--- config.mk ---
export PLATFORM = ihp-sg13g2
export DESIGN_NAME = uart_frame_decoder
export DESIGN_NICKNAME = d
export VERILOG_FILES = /design/src/rtl/uart_frame_decoder.sv
export SDC_FILE = /design/constraint.sdc
export NUM_CORES = 1
export LEC_CHECK = 0
export BUFFER_PORTS_ARGS = -buffer_cell sg13g2_buf_4
export CAP_MARGIN = 20
export CORE_MARGIN = 25
export CORE_UTILIZATION = 56
export DETAILED_ROUTE_END_ITERATION = 8
export PLACE_DENSITY = 0.79
export RECOVER_POWER = 50
export SYNTH_ARGS = -nofsm -noshare
export SYNTH_HDL_FRONTEND = slang
export SYNTH_SLANG_ARGS = --single-unit
--- constraint.sdc ---
create_clock -name clk -period 1.2 [get_ports clk]
set_input_delay 0.06 -clock clk [delete_from_list [all_inputs] [get_ports clk]]
set_output_delay 0.06 -clock clk [all_outputs]
set_load 0.005 [all_outputs]
--- src/rtl/uart_frame_decoder.sv ---
// uart_frame_decoder: pulls SYNC/LEN/payload/CHK frames from a UART rx FIFO,
// verifies the XOR checksum and replays the buffered payload on a valid/ready stream.
module uart_frame_decoder #(
    parameter int          MAX_LEN        = 16,
    parameter logic [7:0]  SYNC           = 8'hA5,
    parameter int          TIMEOUT_CYCLES = 100_000
) (
    input  logic       clk,
    input  logic       rst,
    input  logic [7:0] fifo_data_i,
    input  logic       fifo_empty_i,
    output logic       fifo_rd_en_o,
    output logic [7:0] m_data_o,
    output logic       m_valid_o,
    input  logic       m_ready_i,
    output logic       m_last_o,
    output logic       frame_ok_o,
    output logic       frame_err_o,
    output logic [1:0] err_code_o,
    output logic       busy_o
);
    localparam int IW = $clog2(MAX_LEN + 1);
    localparam int AW = MAX_LEN > 1 ? $clog2(MAX_LEN) : 1;
    localparam int TW = $clog2(TIMEOUT_CYCLES + 1);

    typedef enum logic [2:0] {S_IDLE, S_LEN, S_PAYLOAD, S_CHK, S_EMIT} state_t;

    state_t        state;
    logic [7:0]    buffer [MAX_LEN];
    logic [IW-1:0] len;
    logic [IW-1:0] idx;
    logic [IW-1:0] nidx;
    logic [7:0]    csum;
    logic [TW-1:0] cnt;

    // Reset gates the pop so a held-in-reset block never drains the FIFO.
    assign fifo_rd_en_o = rst && !fifo_empty_i && (state != S_EMIT);
    assign busy_o       = state != S_IDLE;
    assign nidx         = idx + IW'(1);

    always_ff @(posedge clk)
        if (state == S_PAYLOAD && fifo_rd_en_o)
            buffer[AW'(idx)] <= fifo_data_i;

    always_ff @(posedge clk or negedge rst) begin
        if (!rst) begin
            state       <= S_IDLE;
            len         <= '0;
            idx         <= '0;
            csum        <= '0;
            cnt         <= '0;
            m_data_o    <= '0;
            m_valid_o   <= 1'b0;
            m_last_o    <= 1'b0;
            frame_ok_o  <= 1'b0;
            frame_err_o <= 1'b0;
            err_code_o  <= '0;
        end else begin
            frame_ok_o  <= 1'b0;
            frame_err_o <= 1'b0;
            case (state)
                S_IDLE: begin
                    cnt <= '0;
                    if (fifo_rd_en_o && fifo_data_i == SYNC)
                        state <= S_LEN;
                end
                S_LEN, S_PAYLOAD, S_CHK: begin
                    if (!fifo_rd_en_o) begin
                        if (cnt == TW'(TIMEOUT_CYCLES - 1)) begin
                            cnt         <= '0;
                            state       <= S_IDLE;
                            frame_err_o <= 1'b1;
                            err_code_o  <= 2'd2;
                        end else begin
                            cnt <= cnt + TW'(1);
                        end
                    end else begin
                        cnt <= '0;
                        if (state == S_LEN) begin
                            if (fifo_data_i == 8'd0 || fifo_data_i > 8'(MAX_LEN)) begin
                                state       <= S_IDLE;
                                frame_err_o <= 1'b1;
                                err_code_o  <= 2'd1;
                            end else begin
                                len   <= IW'(fifo_data_i);
                                csum  <= fifo_data_i;
                                idx   <= '0;
                                state <= S_PAYLOAD;
                            end
                        end else if (state == S_PAYLOAD) begin
                            csum <= csum ^ fifo_data_i;
                            idx  <= nidx;
                            if (idx == len - IW'(1))
                                state <= S_CHK;
                        end else if (fifo_data_i == csum) begin
                            frame_ok_o <= 1'b1;
                            state      <= S_EMIT;
                            idx        <= '0;
                            m_valid_o  <= 1'b1;
                            m_data_o   <= buffer[0];
                            m_last_o   <= len == IW'(1);
                        end else begin
                            state       <= S_IDLE;
                            frame_err_o <= 1'b1;
                            err_code_o  <= 2'd3;
                        end
                    end
                end
                S_EMIT: begin
                    cnt <= '0;
                    if (m_ready_i) begin
                        if (m_last_o) begin
                            m_valid_o <= 1'b0;
                            m_last_o  <= 1'b0;
                            state     <= S_IDLE;
                        end else begin
                            idx      <= nidx;
                            m_data_o <= buffer[AW'(nidx)];
                            m_last_o <= nidx == len - IW'(1);
                        end
                    end
                end
                default: state <= S_IDLE;
            endcase
        end
    end
endmodule

==> impl_metrics.tcl, run 1 <==
set metrics [dict create \
    design_area_mm2 0.02189 \
    clock.fmax_ghz 0.7630 \
    grt_max_degree 17 \
    maxSlewViolCount 0 \
    r2r_start "idx[1]$_DFFE_PN0P_" \
    ys_types 35 \
    clock_latency_ns 0.38 \
    whs_path_depth 4 \
    rr_worst_depth 7 \
    grt_pass1_vias 7479 \
    ys_ff_latch 180 \
    finalSetupViolCount 39 \
    final_antenna_net_count 0 \
    ys.warnings.count 1 \
    drv_fanout 1 \
    post_dp_cell_area_mm2 0.01940 \
    core.rowCount 45 \
    drv_cap 0 \
    die_x_um 223.8 \
    grtUsageTotal_pct 8.768 \
    violations "fanout limit, setup timing" \
    end_kind "flip-flop" \
    critPathRequiredTime_ns 1.45 \
    power_density_mw_per_mm2 876.7 \
    p_clk_share_pct 31.0 \
    internal-power_mw 14.99 \
    root_buffer "buf_8" \
    power_switching_share_pct 21.89 \
    fillCellCount 1112 \
    peakVddDrop_uv 14960 \
    period_needed_ns 1.311 \
    critical_path_class "flip-flop to flip-flop" \
    worstPathArrival_ns 1.56 \
    h-tree-depth 5 \
    pin_count 28 \
    antenna_found_initial 0 \
    first_iter_violations 551 \
    relSlewSlack_pct 88.47 \
    gr-total-overflow 0 \
    grt_use_metal4_pct 0.09444 \
    start_util_pct 57.42 \
    taps 0 \
    viasPerCell 6.121 \
    rsz0062_at_grt "yes" \
    slowest_delay_ns 0.27 \
    grtUsagemetal2_pct 22.29 \
    worstMarginPinSlew_ns 0.2890 \
    holdWs_ns 0.03572 \
    rr_endpoint "m_data_o[5]$_DFFE_PN0P_" \
    drive_gt1_share_pct 17.25 \
    first_pass_iters 4 \
    critPathLaunch "idx[1]$_DFFE_PN0P_" \
    dpl.cell_count 1135 \
    netSwitchingPower_mw 4.202 \
    clock_path_buffers 3 \
    path_clk_slew_ns 0.03 \
    layout_common_cells "dfrbpq_1 (171), buf_1 (156), mux2_1 (139)" \
    multi_input_area_mm2 0.007448 \
    cp_cell_sequence "buf_8 > mux4_1 > mux2_1 > o21ai_1 > mux2_1 > o21ai_1 > mux2_1" \
    seq_area_frac_synth_pct 52.10 \
    final_core_util_pct 74.28 \
    grt_busiest_layer "Metal2" \
    portBuffers 27 \
    wire_per_inst_um 28.17 \
    synth_cells 858 \
    layout_setup_ws_ns -0.1106 \
    dp_hpwl_mm 24.61 \
    regArea_mm2 0.008834 \
    area_growth_pct 29.35 \
    synth_area_per_cell_um2 19.73 \
    fin_nets 1231 \
    use_metal3_pct 13.60 \
    cts_sinks 180 \
    antenna_cells 0 \
    hold_path_class "primary input to flip-flop" \
    netlist_area_mm2 0.01692 \
    run_status "finished, violations left" \
    drc_errors 0 \
    critPathMostFrequentCell "mux2_1" \
    place_congestion 0.4915 \
    start_kind "flip-flop" \
    die_area_mm2 0.05011 \
    numCtsBuffers 49 \
    final-hold-violation-count 0 \
    core-area_mm2 0.02947 \
    wl_mm 34.62 \
    final_common_cell "dfrbpq_1" \
    die_h_um 223.8 \
    leakage_nw 664.7 \
    vias 7523 \
    critical_path.max_fanout 5 \
    cts_tree "done" \
    fin_crit_sh_pct 109.2 \
    fin_skew_ns 0.007408 \
    pwr-share-seq_pct 44.2 \
    cpMaxStageDelayCell "mux4_1" \
    crit_path_end "m_data_o[5]$_DFFE_PN0P_" \
    p_comb_share_pct 24.8 \
    grt_pass1_wl_mm 51.60 \
    timing.reg2reg.setup_slack_ns -0.11 \
    stdcell_count 1229 \
]
-- worst min path at each step --
stage / start / end
after detailed placement: buffer[8][7]$_DFFE_PP_ / buffer[8][7]$_DFFE_PP_
after global routing: fifo_data_i[7] / csum[7]$_DFFE_PN0P_
after CTS: fifo_data_i[7] / csum[7]$_DFFE_PN0P_
final: fifo_data_i[3] / csum[3]$_DFFE_PN0P_
after floorplan: rst / cnt[0]$_DFFE_PN0P_
after global placement: buffer[8][7]$_DFFE_PP_ / buffer[8][7]$_DFFE_PP_
-- cells by family after synthesis --
| logic type | share of synthesized area, % |
|---|---|
| flops | 52.10 |
| other cells | 0.04288 |
| simple gates | 13.05 |
| compound gates | 8.413 |
| buf+inv | 5.275 |
| xor+xnor | 1.715 |
| mux | 19.40 |
-- registers in the layout, indices dropped and copies added (netlist names) --
signal,flops
idx,5
m_valid_o,1
len,5
frame_ok_o,1
m_data_o,8
csum,8
cnt,17
m_last_o,1
err_code_o,2
buffer,128
frame_err_o,1
state,3
-- cells in the mapped netlist (all sizes together) --
cell	instances	area, um^2
or3	7	88.91
a21oi	33	299.4
mux2	139	2522
and3	1	12.70
mux4	20	762.0
a22oi	13	141.0
a21o	9	114.3
tiehi	1	7.258
nor2	47	355.6
nor2b	5	45.36
xnor2	8	116.1
or2	5	45.36
nand4	4	43.55
nand3b	9	114.3
nand3	36	326.6
and2	14	127.0
a221oi	3	43.55
o21ai	91	825.6
inv	21	114.3
nand2b	18	168.7
buf	82	778.4
nor4	15	174.2
dfrbpq	180	8818
and4	8	116.1
xor2	12	174.2
nor3	11	107.0
nand2	66	482.6
-- repair_timing --
action | CTS | global route
setup endpoints to repair | 84 | 174
endpoints found under the hold margin | 6 | 0
resized for setup | 37 | 86
hold buffers | 2 | 0
pin swaps | 20 | 55
setup buffers | 10 | 26
-- routing by layer --
metal | wire length [um] | part of all wire (%) | vias to the layer above
Metal1 | - | - | 3796
Metal2 | 18230 | 53 | 3445
Metal3 | 14520 | 42 | 278
Metal4 | 1849 | 5.3 | 4
Metal5 | 28 | 0.081 | -
-- worst max-delay path: cells and delay by family (launching register included) --
family | cells | cell delay [ns]
AO/OA/AOI/OAI | 2 | 0.18
buffers and inverters | 1 | 0.11
flip-flops | 1 | 0.25
multiplexers | 4 | 0.64
-- per-stage QoR --
stage               setup TNS (ns)  power (mW)  setup slack (ns)
floorplan                 -0.06655       11.08          -0.06655
global placement            -1.018       12.52           -0.1136
detailed placement          -2.669       12.58           -0.1258
CTS                        -0.3103       18.77          -0.06629
global route                -7.847       19.78           -0.1559
finish                      -1.481       19.19           -0.1106
-- power by group through the flow --
stage | registers (mW) | logic, mW | clock network, mW
2_1_floorplan | 8.49 | 2.59 | 0
3_3_place_gp | 8.52 | 4.00 | 0
3_5_place_dp | 8.53 | 4.05 | 0
4_1_cts | 8.49 | 4.31 | 5.97
5_1_grt | 8.50 | 5.04 | 6.24
6_report | 8.49 | 4.76 | 5.94
-- area by class of cell --
| class | count | share of cell area, % |
|---|---|---|
| clock buffers | 49 | 6.871 |
| clock inverters | 12 | 0.2984 |
| inverters | 21 | 0.5470 |
| multi-input cells | 574 | 34.02 |
| flip-flops and latches | 180 | 40.35 |
| tie cells | 128 | 4.243 |
| repair buffers | 265 | 13.67 |
(Power assumes the default switching activity.)
==> inputs of run 2 (changes only) <==
--- a/config.mk
+++ b/config.mk
@@ -5,12 +5,13 @@
 export SDC_FILE = /design/constraint.sdc
 export NUM_CORES = 1
 export LEC_CHECK = 0
+export ABC_AREA = 1
 export BUFFER_PORTS_ARGS = -buffer_cell sg13g2_buf_4
 export CAP_MARGIN = 20
 export CORE_MARGIN = 25
-export CORE_UTILIZATION = 56
+export CORE_UTILIZATION = 55
 export DETAILED_ROUTE_END_ITERATION = 8
-export PLACE_DENSITY = 0.79
+export PLACE_DENSITY = 0.78
 export RECOVER_POWER = 50
 export SYNTH_ARGS = -nofsm -noshare
 export SYNTH_HDL_FRONTEND = slang
==> run 2 against run 1 <==
  * Register-to-register slack got worse by 0.03 ns
  * The flow still finishes with violations (fanout limit, setup timing)
  * Non-clock buffer count rose by 13
  * Sequential cell count unchanged
  * Die area decreased by 4.7%
  * Synthesized area is 7.7% lower
  * First-iteration DRC count is 24% higher
  * Critical path depth is 3 higher
==> impl_metrics.tcl, run 2 <==
set metrics [dict create \
    core-area_mm2 0.02794 \
    fin_skew_ns 0.008045 \
    power_density_mw_per_mm2 822.5 \
    pwr-share-seq_pct 50.5 \
    min_from "fifo_data_i[7]" \
    design_area_mm2 0.02112 \
    pin_count 28 \
    grt_pass1_wl_mm 52.73 \
    layout_common_cells "nand2_1 (185), o21ai_1 (181), dfrbpq_1 (168)" \
    violations "fanout limit, setup timing" \
    rsz0062_at_grt "yes" \
    synth.top_cell.area_share_pct 56.45 \
    place_congestion 0.4864 \
    drive_gt1_share_pct 21.20 \
    run_status "finished, violations left" \
    die_h_um 218.5 \
    min_to "buffer[6][7]$_DFFE_PP_" \
    regArea_mm2 0.008840 \
    end_kind "flip-flop" \
    synth_comb_area_leader "simple AND/OR/NAND/NOR gates" \
    path_clk_slew_ns 0.03 \
    timing.reg2reg.setup_slack_ns -0.14 \
    first_iter_violations 684 \
    rr_worst_depth 10 \
    h-tree-depth 5 \
    largest_reg_flops 128 \
    portBuffers 27 \
    synth_ff_type "dfrbpq_1" \
    gr-total-overflow 0 \
    power_switching_share_pct 20.46 \
    p_clk_share_pct 34.3 \
    synth_common_cells "nand2_1 (215), o21ai_1 (181), dfrbpq_1 (180), nand3_1 (61), a22oi_1 (53)" \
    ys_ff_latch 180 \
    synth.area.mux_share_pct 0 \
    antenna_found_initial 0 \
    fillCellCount 1095 \
    r2r_start "cnt[0]$_DFFE_PN0P_" \
    worstPathArrival_ns 1.58 \
    grt_pass1_vias 8070 \
    critical_path.max_fanout 5 \
    die_area_mm2 0.04776 \
    worstMarginPinSlew_ns 0.3186 \
    synth_area_per_cell_um2 16.33 \
    cpMaxStageDelayCell "dfrbpq_2" \
    slowest_delay_ns 0.18 \
    maxSlewViolCount 0 \
    largest_register "buffer" \
    core.rowCount 44 \
    final_antenna_net_count 0 \
    period_needed_ns 1.342 \
    wl_mm 36.20 \
    clock_latency_ns 0.37 \
    cts_tree "done" \
    critical_path_class "flip-flop to flip-flop" \
    drc_errors 0 \
    wire_per_inst_um 26.46 \
    yosys.area_share.simple_pct 19.74 \
    final_common_cell "nand2_1" \
    synth.area.top_cells "dfrbpq_1 (56%), o21ai_1 (11%), nand2_1 (10%)" \
    netlist_area_mm2 0.01562 \
    drv_cap 0 \
    p_comb_share_pct 15.2 \
    vias 8435 \
    critPathRequiredTime_ns 1.43 \
    clock_path_buffers 3 \
    yosysTopAreaCell "dfrbpq_1" \
    finalSetupViolCount 77 \
    fin_tns_setup_ns -3.639 \
    netSwitchingPower_mw 3.554 \
    viasPerCell 6.166 \
    clock.fmax_ghz 0.7453 \
    area_growth_pct 35.18 \
    internal-power_mw 13.82 \
    start_kind "flip-flop" \
    taps 0 \
    ys_types 28 \
    seq_area_frac_synth_pct 56.45 \
    synth_cells 957 \
    numCtsBuffers 49 \
    cp_cell_sequence "nand2_2 > nor3_2 > buf_1 > nand2_2 > buf_4 > o21ai_1 > buf_1 > nand3_1 > buf_4 > o21ai_1" \
    final-hold-violation-count 0 \
    leakage_nw 601.4 \
    first_pass_iters 5 \
    fin_crit_sh_pct 111.8 \
    synth_compound_area_share_pct 16.17 \
    die_x_um 218.5 \
    peakVddDrop_uv 32960 \
    multi_input_area_mm2 0.006269 \
    root_buffer "buf_8" \
    cts_sinks 180 \
    rr_endpoint "err_code_o[1]$_DFFE_PN0P_" \
    ys.warnings.count 1 \
    holdWs_ns 0.03593 \
    drv_fanout 1 \
    grt_max_degree 17 \
    relSlewSlack_pct 87.29 \
    hold_path_class "primary input to flip-flop" \
    start_util_pct 55.92 \
    whs_path_depth 3 \
    fin_nets 1369 \
    antenna_cells 0 \
    layout_setup_ws_ns -0.1418 \
    dp_hpwl_mm 24.18 \
    reg_top3 "buffer (128), cnt (17)" \
    synthXorXnorAreaFrac_pct 2.230 \
    synth_most_common_cell "nand2_1" \
    grtUsageTotal_pct 9.362 \
    post_dp_cell_area_mm2 0.01840 \
]
run 2: cell count changes in the layout (fill, tap and decap cells not counted), moves of 10 or more:
| cell | change |
|---|---|
| nand2_2 | +33 |
| nor2_1 | -26 |
| mux4_1 | -20 |
| nand2b_1 | -13 |
| a22oi_1 | +40 |
| dlygate4sd2_1 | -11 |
| nor2_2 | +10 |
| buf_4 | +24 |
| mux2_1 | -139 |
| nand2_1 | +139 |
| o21ai_1 | +90 |
| inv_1 | +22 |
| nand3_1 | +25 |
run 2: layout make-up:
| type | instances | share of cell area, % |
|---|---|---|
| Tie cell | 128 | 4.399 |
| Clock inverter | 12 | 0.3093 |
| Timing Repair Buffer | 278 | 15.10 |
| Inverter | 53 | 1.495 |
| Sequential cell | 180 | 41.86 |
| Multi-Input combinational cell | 667 | 29.68 |
| Clock buffer | 50 | 7.156 |
run 2: power groups by stage:
stage	Combinational [mW]	Clock (mW)	Sequential [mW]
after floorplan	1.13	0	8.78
after global placement	2.19	0	8.80
after detailed placement	2.25	0	8.81
after CTS	2.35	5.94	8.74
after global routing	2.80	6.24	8.79
final	2.63	5.96	8.77
run 2: repair_timing:
| action | in CTS | in global routing |
|---|---|---|
| gates cloned | 0 | 0 |
| pin swaps | 21 | 40 |
| setup buffers | 22 | 32 |
| resized for setup | 38 | 108 |
| hold buffers | 6 | 0 |
| endpoints found under the setup margin | 144 | 176 |
| hold endpoints to repair | 6 | 0 |
run 2: how the worst max path moves through the flow:
stage	from	slack, ns	end
floorplan	idx[0]$_DFFE_PN0P_	-0.02	m_last_o$_DFFE_PN0P_
global placement	idx[1]$_DFFE_PN0P_	-0.12	m_data_o[4]$_DFFE_PN0P_
detailed placement	idx[0]$_DFFE_PN0P_	-0.15	m_data_o[4]$_DFFE_PN0P_
CTS	idx[0]$_DFFE_PN0P_	-0.10	m_data_o[6]$_DFFE_PN0P_
global route	idx[0]$_DFFE_PN0P_	-0.28	m_last_o$_DFFE_PN0P_
finish	cnt[0]$_DFFE_PN0P_	-0.14	err_code_o[1]$_DFFE_PN0P_
run 2: logic make-up after synthesis:
kind of cell / count (synthesis)
other: 1
AO/OA/AOI/OAI: 267
buffers and inverters: 109
AND/OR/NAND/NOR: 376
flip-flops: 180
XOR/XNOR: 24
run 2: worst max-delay path: cells and delay by family, from the launching register on:
family | cells | cell delay [ns]
buf+inv | 4 | 0.42
simple gates | 4 | 0.32
compound gates | 2 | 0.28
flops | 1 | 0.18
run 2: stage by stage:
step	utilization, %	total power, mW	instances	setup WS (ns)
after floorplan	-	9.907	1084	-0.02262
after global placement	65.86	10.99	1256	-0.1184
after detailed placement	65.86	11.05	1256	-0.1485
after CTS	73.12	17.03	1344	-0.1033
after global routing	75.58	17.83	1368	-0.2800
final	75.58	17.37	1368	-0.1418
run 2: per-layer routing:
layer	routed length (um)	global-route usage [%]
Metal2	18980	24.07
Metal5	59	0
Metal3	14640	14.18
Metal4	2519	0.3028
==> inputs of run 3 (changes only) <==
--- a/config.mk
+++ b/config.mk
@@ -9,9 +9,8 @@
 export BUFFER_PORTS_ARGS = -buffer_cell sg13g2_buf_4
 export CAP_MARGIN = 20
 export CORE_MARGIN = 25
-export CORE_UTILIZATION = 55
+export CORE_UTILIZATION = 35
 export DETAILED_ROUTE_END_ITERATION = 8
-export PLACE_DENSITY = 0.78
 export RECOVER_POWER = 50
 export SYNTH_ARGS = -nofsm -noshare
 export SYNTH_HDL_FRONTEND = slang
==> run 3 against run 2 <==
  * Non-clock buffer count increased by 21
  * Critical path depth grew 1
  * Register-to-register slack better by 0.06 ns
  * The run still ends with fanout limit, setup timing unresolved
  * Final cell count is 1.5% higher
  * Final area increased by 2.2%
  * Sequential share of layout area down 0.90 points
  * Setup slack improved by 0.058 ns
  * Routed wire length fell by 8.7%
  * Clock-buffer cell count fell by 1
  * First-iteration DRC count shrank 25%
  * Sequential cell count stayed put
  * Sequential power about the same
==> impl_metrics.tcl, run 3 (synthesized netlist as in run 2, its figures left out) <==
set metrics [dict create \
    critPathRequiredTime_ns 1.45 \
    power_density_mw_per_mm2 815.6 \
    whs_path_depth 3 \
    period_needed_ns 1.284 \
    grt_pass1_vias 7922 \
    die_h_um 261.3 \
    largest_reg_flops 128 \
    die_x_um 261.3 \
    reg_top3 "buffer (128), cnt (17)" \
    die_area_mm2 0.06827 \
    critical_path.max_fanout 5 \
    r2r_start "idx[0]$_DFFE_PN0P_" \
    violations "fanout limit, setup timing" \
    cts_sinks 180 \
    hold_path_class "primary input to flip-flop" \
    start_util_pct 35.66 \
    pin_count 28 \
    leakage_nw 1546 \
    timing.reg2reg.setup_slack_ns -0.08 \
    start_kind "flip-flop" \
    portBuffers 27 \
    vias 7897 \
    core.rowCount 55 \
    first_iter_violations 513 \
    min_from "fifo_data_i[6]" \
    worstMarginPinSlew_ns 0.2549 \
    holdWs_ns 0.006407 \
    cts_tree "done" \
    place_ws_ns -0.1881 \
    min_to "buffer[6][6]$_DFFE_PP_" \
    grt_pass1_wl_mm 50.85 \
    critical_path_class "flip-flop to flip-flop" \
    fin_skew_ns 0.01034 \
    peakVddDrop_uv 24700 \
    clock.fmax_ghz 0.7790 \
    fillCellCount 2458 \
    run_status "finished, violations left" \
    dp_hpwl_mm 24.06 \
    numCtsBuffers 49 \
    fin_nets 1390 \
    path_clk_slew_ns 0.03 \
    rr_endpoint "m_last_o$_DFFE_PN0P_" \
    drv_cap 0 \
    rr_worst_depth 11 \
    power_switching_share_pct 20.04 \
    final_antenna_net_count 0 \
    drc_errors 0 \
    end_kind "flip-flop" \
    final_common_cell "o21ai_1" \
    clock_path_buffers 3 \
    viasPerCell 5.689 \
    fin_crit_sh_pct 107.0 \
    p_clk_share_pct 33.7 \
    place_congestion 0.4870 \
    worstPathArrival_ns 1.54 \
    netSwitchingPower_mw 3.528 \
    final-hold-violation-count 0 \
    layout_setup_ws_ns -0.08363 \
    h-tree-depth 5 \
    antenna_found_initial 0 \
    finalSetupViolCount 62 \
    gr-total-overflow 0 \
    core-area_mm2 0.04381 \
    drv_fanout 1 \
    root_buffer "buf_8" \
    first_pass_iters 4 \
    layout_common_cells "o21ai_1 (181), nand2_1 (180), dfrbpq_1 (169)" \
    pwr-share-seq_pct 49.9 \
    grt_max_degree 17 \
    wire_per_inst_um 23.82 \
    maxSlewViolCount 0 \
    clock_latency_ns 0.38 \
    relSlewSlack_pct 89.83 \
    largest_register "buffer" \
    grtUsageTotal_pct 6.284 \
    taps 0 \
    wl_mm 33.06 \
    p_comb_share_pct 16.4 \
    rsz0062_at_grt "yes" \
    antenna_cells 0 \
    internal-power_mw 14.07 \
    drive_gt1_share_pct 22.55 \
    area_growth_pct 38.13 \
]
run 3: cell types whose count changed in the layout (fill, tap and decap cells not counted), moves of 2 or more:
| cell | before | now |
|---|---|---|
| buf_2 | 23 | 34 |
| a21oi_1 | 22 | 20 |
| buf_1 | 156 | 158 |
| buf_16 | 17 | 22 |
| a21oi_2 | 9 | 11 |
| buf_4 | 52 | 47 |
| nand2_2 | 53 | 58 |
| buf_8 | 73 | 79 |
| nand2_1 | 185 | 180 |
run 3: metal layers:
metal | GRT usage [%] | wire length [um] | up-vias
Metal5 | 0 | 9 | -
Metal4 | 0.07545 | 1056 | 2
Metal3 | 9.878 | 14190 | 156
Metal2 | 15.79 | 17810 | 3599
Metal1 | - | - | 4140
run 3: how the worst max path moves through the flow:
stage / from / end / cells after the start
floorplan: idx[0]$_DFFE_PN0P_ / m_last_o$_DFFE_PN0P_ / 11
global placement: idx[1]$_DFFE_PN0P_ / m_data_o[4]$_DFFE_PN0P_ / 10
detailed placement: idx[1]$_DFFE_PN0P_ / m_data_o[2]$_DFFE_PN0P_ / 10
CTS: state[1]$_DFFE_PN0P_ / idx[4]$_DFFE_PN0P_ / 12
global route: cnt[0]$_DFFE_PN0P_ / cnt[11]$_DFFE_PN0P_ / 11
finish: idx[0]$_DFFE_PN0P_ / m_last_o$_DFFE_PN0P_ / 11
run 3: power groups by stage:
stage | logic [mW] | clock network [mW] | registers, mW
CTS | 2.60 | 6.00 | 8.76
detailed placement | 2.29 | 0 | 8.82
floorplan | 1.13 | 0 | 8.78
global route | 3.13 | 6.26 | 8.80
global placement | 2.25 | 0 | 8.82
finish | 2.89 | 5.94 | 8.78
run 3: cell type report:
cell class	count	area (um^2)	area share, %
Multi-Input combinational cell	667	6301	29.20
Inverter	53	319.3	1.480
Clock buffer	49	1504	6.970
Sequential cell	180	8838	40.95
Tie cell	128	929.0	4.305
Clock inverter	12	65.32	0.3027
Timing Repair Buffer	299	3623	16.79
run 3: timing repair:
item / CTS / global route
cloned: 0 / 0
setup buffers: 34 / 30
pin swaps: 35 / 53
endpoints found under the setup margin: 131 / 179
resized for setup: 68 / 117
hold endpoints to repair: 6 / 1
hold buffers: 6 / 1
run 3: stage by stage:
stage          instances  power [mW]  instance area [um^2]  util [%]  setup TNS [ns]
2_1_floorplan       1084       9.907                 16550         -        -0.02369
3_3_place_gp        1271       11.07                 18560     42.36          -2.127
3_5_place_dp        1271       11.11                 18560     42.36          -3.760
4_1_cts             1369       17.36                 20780     47.43         -0.6710
5_1_grt             1388       18.19                 21580     49.26          -11.96
6_report            1388       17.60                 21580     49.26          -1.907
run 3: critical path, cell delays in order, from the launching register on:
cell and delay (ns):
dfrbpq_2 0.21, nand2_2 0.07, buf_2 0.10, xnor2_1 0.12, buf_2 0.12, buf_2 0.09
xnor2_1 0.10, nor4_2 0.10, nand4_1 0.11, nand2_1 0.06, nand2_1 0.05, o21ai_1 0.04
